==> config.mk <==
export PLATFORM = asap7
export DESIGN_NAME = trace_capture_fifo
export DESIGN_NICKNAME = d
export VERILOG_FILES = /design/src/rtl/trace_capture_fifo.sv
export SDC_FILE = /design/constraint.sdc
export NUM_CORES = 2
export LEC_CHECK = 0
export BUFFER_PORTS_ARGS = -buffer_cell BUFx2_ASAP7_75t_R
export CAP_MARGIN = 20
export CORE_MARGIN = 2
export CORE_UTILIZATION = 60
export CORNER = TC
export CTS_CLUSTER_DIAMETER = 20
export DETAILED_ROUTE_END_ITERATION = 6
export PLACE_DENSITY = 0.77
export SYNTH_ARGS = -nofsm -noshare
export SYNTH_HDL_FRONTEND = slang
export SYNTH_SLANG_ARGS = --single-unit
==> constraint.sdc <==
# times in ps, capacitances in fF
create_clock -name clk -period 720 [get_ports clk]
set_input_delay 108 -clock clk [delete_from_list [all_inputs] [get_ports clk]]
set_output_delay 108 -clock clk [all_outputs]
set_load 1 [all_outputs]
==> src/rtl/trace_capture_fifo.sv <==
// trace_capture_fifo
//
// Captures per-cycle core debug records (pc, inst, aluOut, writeBack) into a
// DEPTH-record FIFO once a trigger PC is seen, then streams each record out as
// four 32-bit words over a valid/ready handshake.
//
// Optional feature: define TRACE_FILTER_EN to store only cycles where the core
// writes a register or memory (i_RegWEn || i_memRW). The default build stores
// every capture cycle.
//
// Ports
//   clk                     single clock, rising edge
//   reset                   synchronous, active-low
//   i_pc/i_inst/i_aluOut/i_writeBack  core debug words for this cycle
//   i_RegWEn, i_memRW       core write strobes (used by the filter only)
//   i_arm, i_stop, i_clear  capture control
//   i_trig_pc               trigger address
//   o_data, o_last          readout word, last word of the record
//   o_valid, i_ready        readout handshake
//   o_count                 records stored (0..DEPTH)
//   o_overflow              sticky: a record was dropped while full
//   o_state                 capture FSM state
//
// state   | meaning
// --------+-----------------------------------------------
// IDLE    | not capturing; waiting for i_arm
// ARMED   | watching for i_pc == i_trig_pc
// CAPTURE | storing one record per cycle until i_stop

module trace_capture_fifo #(
  parameter int DEPTH = 16
) (
  input  logic                     clk,
  input  logic                     reset,
  input  logic [31:0]              i_pc,
  input  logic [31:0]              i_inst,
  input  logic [31:0]              i_aluOut,
  input  logic [31:0]              i_writeBack,
  input  logic                     i_RegWEn,
  input  logic                     i_memRW,
  input  logic                     i_arm,
  input  logic                     i_stop,
  input  logic                     i_clear,
  input  logic [31:0]              i_trig_pc,
  output logic [31:0]              o_data,
  output logic                     o_last,
  output logic                     o_valid,
  input  logic                     i_ready,
  output logic [$clog2(DEPTH):0]   o_count,
  output logic                     o_overflow,
  output logic [1:0]               o_state
);

  localparam int AW = $clog2(DEPTH);
  localparam logic [AW:0] FULL_CNT = (AW+1)'(DEPTH);

  typedef enum logic [1:0] {
    IDLE    = 2'b00,
    ARMED   = 2'b01,
    CAPTURE = 2'b10
  } state_t;

  state_t        r_state;
  logic [31:0]   r_mem [0:DEPTH-1][0:3];
  logic [AW-1:0] r_wptr;
  logic [AW-1:0] r_rptr;
  logic [AW:0]   r_count;
  logic [1:0]    r_idx;
  logic          r_overflow;

  logic w_match;
  logic w_capture;
  logic w_push_req;
  logic w_valid;
  logic w_hs;
  logic w_pop;
  logic w_full;
  logic w_push;

  assign w_match = (i_pc == i_trig_pc);

  // The trigger cycle itself is captured; clear and stop cycles never are.
  assign w_capture = !i_clear && !i_stop &&
                     ((r_state == CAPTURE) || ((r_state == ARMED) && w_match));

`ifdef TRACE_FILTER_EN
  assign w_push_req = w_capture && (i_RegWEn || i_memRW);
`else
  assign w_push_req = w_capture;
  logic w_unused_strobes;
  assign w_unused_strobes = i_RegWEn ^ i_memRW;
`endif

  assign w_valid = (r_count != '0);
  assign w_hs    = w_valid && i_ready;
  assign w_pop   = w_hs && (r_idx == 2'd3);
  assign w_full  = (r_count == FULL_CNT);
  // A completing pop frees a slot in the same cycle, so a full FIFO still
  // accepts the push.
  assign w_push  = reset && w_push_req && (!w_full || w_pop);

  always_ff @(posedge clk) begin
    if (!reset) begin
      r_state    <= IDLE;
      r_wptr     <= '0;
      r_rptr     <= '0;
      r_count    <= '0;
      r_idx      <= '0;
      r_overflow <= 1'b0;
    end else if (i_clear) begin
      r_state    <= IDLE;
      r_wptr     <= '0;
      r_rptr     <= '0;
      r_count    <= '0;
      r_idx      <= '0;
      r_overflow <= 1'b0;
    end else begin
      if (i_stop) begin
        r_state <= IDLE;
      end else begin
        case (r_state)
          IDLE:    if (i_arm)   r_state <= ARMED;
          ARMED:   if (w_match) r_state <= CAPTURE;
          CAPTURE: r_state <= CAPTURE;
          default: r_state <= IDLE;
        endcase
      end

      if (w_push) r_wptr <= r_wptr + 1'b1;
      if (w_pop)  r_rptr <= r_rptr + 1'b1;
      if (w_hs)   r_idx  <= r_idx + 2'd1;

      r_count <= r_count + {{AW{1'b0}}, w_push} - {{AW{1'b0}}, w_pop};

      if (w_push_req && w_full && !w_pop) r_overflow <= 1'b1;
    end
  end

  // Storage is intentionally not reset; pointers and count define validity.
  always_ff @(posedge clk) begin
    if (w_push) begin
      r_mem[r_wptr][0] <= i_pc;
      r_mem[r_wptr][1] <= i_inst;
      r_mem[r_wptr][2] <= i_aluOut;
      r_mem[r_wptr][3] <= i_writeBack;
    end
  end

  assign o_valid    = w_valid;
  assign o_data     = w_valid ? r_mem[r_rptr][r_idx] : 32'd0;
  assign o_last     = w_valid && (r_idx == 2'd3);
  assign o_count    = r_count;
  assign o_overflow = r_overflow;
  assign o_state    = r_state;

endmodule

**Word-level counts from Yosys, hierarchy flattened**

Memory sizes are Yosys's and may differ from the RTL's. A register that Yosys moved wholly into a read port is not among the register bits.
Index checks and enable logic that the tools add are counted.

- Mux-type cells: 11
- Reduce and logical (&&, ||, !) cells: 21
- Eq/ne operators: 7
- Add/sub/neg operators: 5
- Order comparisons: 1
- Bitwise operators: 2

Operators by type and width:

| operator | count |
|---|---|
| 32-bit two-way mux | 3 |
| 32-bit binary-select mux with 2-bit select | 1 |
| 32-bit equality test | 1 |
| 1-bit logical AND | 10 |
| 4-bit by 1-bit adder with 4-bit output (second input constant) | 2 |
| 4-bit two-way mux | 2 |
| 2-bit case mux with 3 select lines | 1 |
| 5-bit by 1-bit adder with 5-bit output | 1 |
| 5-bit equality test (second input constant) | 1 |
| 5-bit nonzero test | 1 |
| 5-bit by 1-bit subtractor with 5-bit output | 1 |
| 2-bit equality test (second input constant) | 2 |
| 1-bit zero test | 4 |
| 2-bit two-way mux | 2 |
| 2-bit != test (second input constant) | 2 |
| 3-bit >= comparator (second input constant) | 1 |
| 2-bit NOT with 3-bit output | 1 |
| 3-bit OR reduction | 1 |
| 2-bit by 1-bit adder with 2-bit output (second input constant) | 1 |
| 2-bit by 1-bit equality test with 1-bit output (second input constant) | 1 |
| 2-bit zero test | 1 |
| 1-bit logical OR | 2 |
| 1-bit two-way mux | 2 |
| 2-bit AND reduction | 1 |
| other kinds (2) | 2 |

- Word-level logic and storage cells: 54
- Flip-flop bits (word level): 18
- Memories: 1
- Output and inout port bits: 42
- Bits in writable memories: 2048

Memory list:

| memory | words | width | read ports | clocked after Yosys merged registers in | wr ports | RTL line | source |
|---|---|---|---|---|---|---|---|
| r_mem | 16 | 128 | 1 | 1 | 1 | 64 | `logic [31:0] r_mem [0:DEPTH-1][0:3];` |

**Longest topological paths before layout**

- Depth after elaboration: 8
- Mapped depth: 14
- Gate-level depth less buffers: 12

**Worst setup path after synthesis**

No wires, ideal clock.

- Kind: input-to-reg
- Start point: in i_pc[25]
- End point: reg r_count[4], in the netlist o_count[4]
- Stages on the path: 14
- Path buffers: 2
- Arrival: 519.1 ps
- Setup time: 17.2 ps
- Slack: 183.7 ps
- Cell sequence: BUFx3 XOR2x2 OR4x1 OR5x1 OR4x1 AO21x2 BUFx3 NAND2x1 AOI21x1 FAx1 NOR2x1 AO32x1 XNOR2x2 AND2x2

- Word-level cells in the longest chain between the ends: 8

RTL lines:

| item | RTL line | source |
|---|---|---|
| from (decl) | 35 | `input logic [31:0] i_pc,` |
| 32-bit equality test | 80 | `assign w_match = (i_pc == i_trig_pc);` |
| 1-bit logical AND | 84 | `((r_state == CAPTURE) \|\| ((r_state == ARMED) && w_match));` |
| 1-bit logical OR | 84 |  |
| 1-bit logical AND | 83 | `assign w_capture = !i_clear && !i_stop &&` |
| 1-bit logical AND (2 in series) | 100 | `assign w_push = reset && w_push_req && (!w_full \|\| w_pop);` |
| 5-bit by 1-bit adder with 5-bit output | 133 | `r_count <= r_count + {{AW{1'b0}}, w_push} - {{AW{1'b0}}, w_pop};` |
| 5-bit by 1-bit subtractor with 5-bit output | 133 |  |
| to (signal assigned) | 133 |  |
| to (decl) | 67 | `logic [AW:0] r_count;` |

Every way passes these cells.
A chain may end at the register's enable or synchronous reset.

==> results.json <==
{
  "drv_cap": 0,
  "num_vias": 98740,
  "setup_ws_ps": -21.29,
  "slew_headroom_pct": -0.05011,
  "grt_max_degree": 145,
  "grt_pass1_wl_um": 51540,
  "p_leak_nw": 1695,
  "critPathCaptureType": "primary output",
  "highest_layer": "M7",
  "cp.arrival_ps": 633,
  "hold_viol": 0,
  "status": "finished with violations",
  "most-common-layout-cells": "DFFHQNx1 (2,065), AO21x1 (2,007), NAND2x1 (1,426)",
  "power_density_mw_per_mm2": 4468,
  "viasPerCell": 8.717,
  "fin_crit_ps": 741.3,
  "seq_area_frac_synth_pct": 42.67,
  "gp_congestion": 0.5953,
  "worstPathMaxFanout": 85,
  "numCtsBuffers": 110,
  "cp_slowest_cell": "OA211x2",
  "critical_path_class": "reg2out",
  "violations": "slew limit, setup timing",
  "die_x_um": 52.55,
  "fill_cells": 11430,
  "cts_buffer_depth": 3,
  "slew_violations": 2,
  "wl_m4_um": 5108,
  "required_ps": 612,
  "critPathMaxStageDelay_ps": 85,
  "clock_sinks": 2070,
  "insertion_delay_ps": 108,
  "core_area_mm2": 0.002344,
  "ioPinCount": 210,
  "syn_inst": 11130,
  "fin_skew_ps": 12.39,
  "cts_tree": "built",
  "cp_top_family": "compound AO/OA/AOI/OAI gates",
  "final_nets": 10960,
  "antenna_cells": 0,
  "area_delta_synth_final_pct": 4.103,
  "synth-seq-cells": 2070,
  "finalSetupViolations": 8,
  "synth_area_mm2": 0.001415,
  "dp.cells": 11070,
  "hp-class": "in2reg",
  "die_h_um": 52.55,
  "path_clk_slew_ps": 17,
  "start_kind": "register",
  "cpMostUsedCell": "OA211x2",
  "dieArea_mm2": 0.002762,
  "synth_cell_types": 37,
  "crit_chain": "BUFx6f -> INVx4 -> BUFx10 -> OA211x2 -> OR3x1 -> AO21x1 -> OA211x2 -> AO21x1 -> OA211x2 -> BUFx2",
  "synth_nets": 11300,
  "ys.flop_type": "DFFHQNx1",
  "cts_htree_levels": 3,
  "final_common_cell": "DFFHQNx1",
  "final_cells": 11330,
  "async_flop_share_pct": 0,
  "drc": 0,
  "dr.pass1.iters": 5,
  "root_buffer": "BUFx16f",
  "fin_util_pct": 62.83,
  "crit_buf_inv": 4,
  "syn_area_per_cell_um2": 0.1271,
  "power.total_mw": 6.579,
  "io_buffers": 207,
  "worst_pin_slew_ps": 320.2,
  "start_util_pct": 60.36,
  "ir_worst_vdd_mv": 3.975,
  "routed_wl_um": 35820,
  "period_share_pct": 103.0,
  "wire_per_inst_um": 3.162,
  "dp_hpwl_um": 21750,
  "dpl_worst_slack_ps": 55.01,
  "m3_length_um": 17720,
  "routedLengthm2_um": 11920,
  "rsz0062_at_grt": "yes",
  "fmax_mhz": 1349,
  "num_rows": 179,
  "antenna_left": 0,
  "grt_usage_pct": 14.74,
  "first_iter_violations": 2322,
  "drive_gt1_share_pct": 30.66,
  "yosysWarnings": 1,
  "tns_ps": -78.91,
  "grt_pass1_vias": 86710,
  "grt.overflow.total": 0
}
-- report_power, final --
part | switching [mW] | leakage (nW) | internal (mW)
Combinational | 0.0592 | 1160 | 0.0199
Clock | 1.24 | 99.5 | 1.87
Sequential | 0.0000632 | 439 | 3.39
Total | 1.30 | 1700 | 5.28
-- state kept, by name, summed over array words and instances (netlist names), named ones only --
signal and flops:
o_overflow 1, o_count 5, o_state 2, r_mem 2048, r_idx 2, r_wptr 4, r_rptr 4
-- per-stage QoR --
step / hold slack (ps) / instance area (um^2)
3_5_place_dp: 52.22 / 1399
2_1_floorplan: 50.23 / 1415
5_1_grt: 14.21 / 1473
4_1_cts: 2.471 / 1464
3_3_place_gp: 51.59 / 1399
6_report: 22.46 / 1473
-- Yosys cell counts, types with 4 or more instances --
cell type	count	area share [%]
AOI21x1	53	0.44
INVx1	444	1.4
OAI21x1	201	1.7
OR2x2	16	0.099
AND3x1	132	0.82
BUFx4f	42	0.35
AND4x1	6	0.043
BUFx2	872	4.5
AO221x1	19	0.20
OR5x1	11	0.091
AO21x1	2015	12
BUFx12f	25	0.46
NAND2x1	1426	8.8
OA211x2	504	4.2
OR3x1	212	1.3
DFFHQNx1	2070	43
BUFx4	4	0.029
OR4x1	11	0.079
BUFx6f	4	0.041
XNOR2x2	15	0.17
XOR2x2	26	0.29
OA21x2	1154	8.3
NOR2x1	953	5.9
BUFx3	108	0.67
AND2x2	785	4.9
-- kinds of logic (layout without fill, tap and decap cells) --
| logic type | Yosys count | in the layout | synth area share, % |
|---|---|---|---|
| flops | 2070 | 2070 | 42.67 |
| compound gates | 3955 | 3955 | 27.32 |
| simple gates | 3559 | 3559 | 22.10 |
| fa+ha+maj | 1 | 1 | 0.01443 |
| buf+inv | 1501 | 1254 | 7.429 |
| xor+xnor | 41 | 41 | 0.4649 |
-- path summary, 6_finish.rpt --
kind                startpoint            end  slack (ps)  cells after the start
setup / recovery      register      o_data[0]         -21                     10
hold / removal         i_pc[0]   r_mem[6][96]          22                      2
setup reg to reg      r_idx[0]  r_mem[13][74]          58                      8
hold reg to reg   r_mem[6][72]   r_mem[6][72]          52                      1
-- layer usage --
layer  global-route usage (%)  vias up
M7                    0.04968        -
M6                          0        2
M5                      2.638       17
M4                      4.419      589
M3                      31.24     7020
M2                      33.16    54890
M1                          -    36220
-- area by class of cell --
class / instances / area [um^2] / area share [%]
clock buffers: 177 / 60.00 / 4.074
clock inverters: 28 / 3.674 / 0.2495
inverters: 445 / 19.70 / 1.338
multi-input cells: 7556 / 706.1 / 47.95
flip-flops and latches: 2070 / 603.7 / 41.00
well taps: 448 / 13.06 / 0.8871
repair buffers: 604 / 66.25 / 4.499
-- timing repair --
action	4_1_cts	5_1_grt
setup endpoints to repair	24	26
cloned	0	15
resized for setup	7	60
endpoints found under the hold margin	1	0
pin swaps	6	6
setup buffers	5	27
hold buffers	1	0
Note: power is estimated with default switching activity, not from simulation.
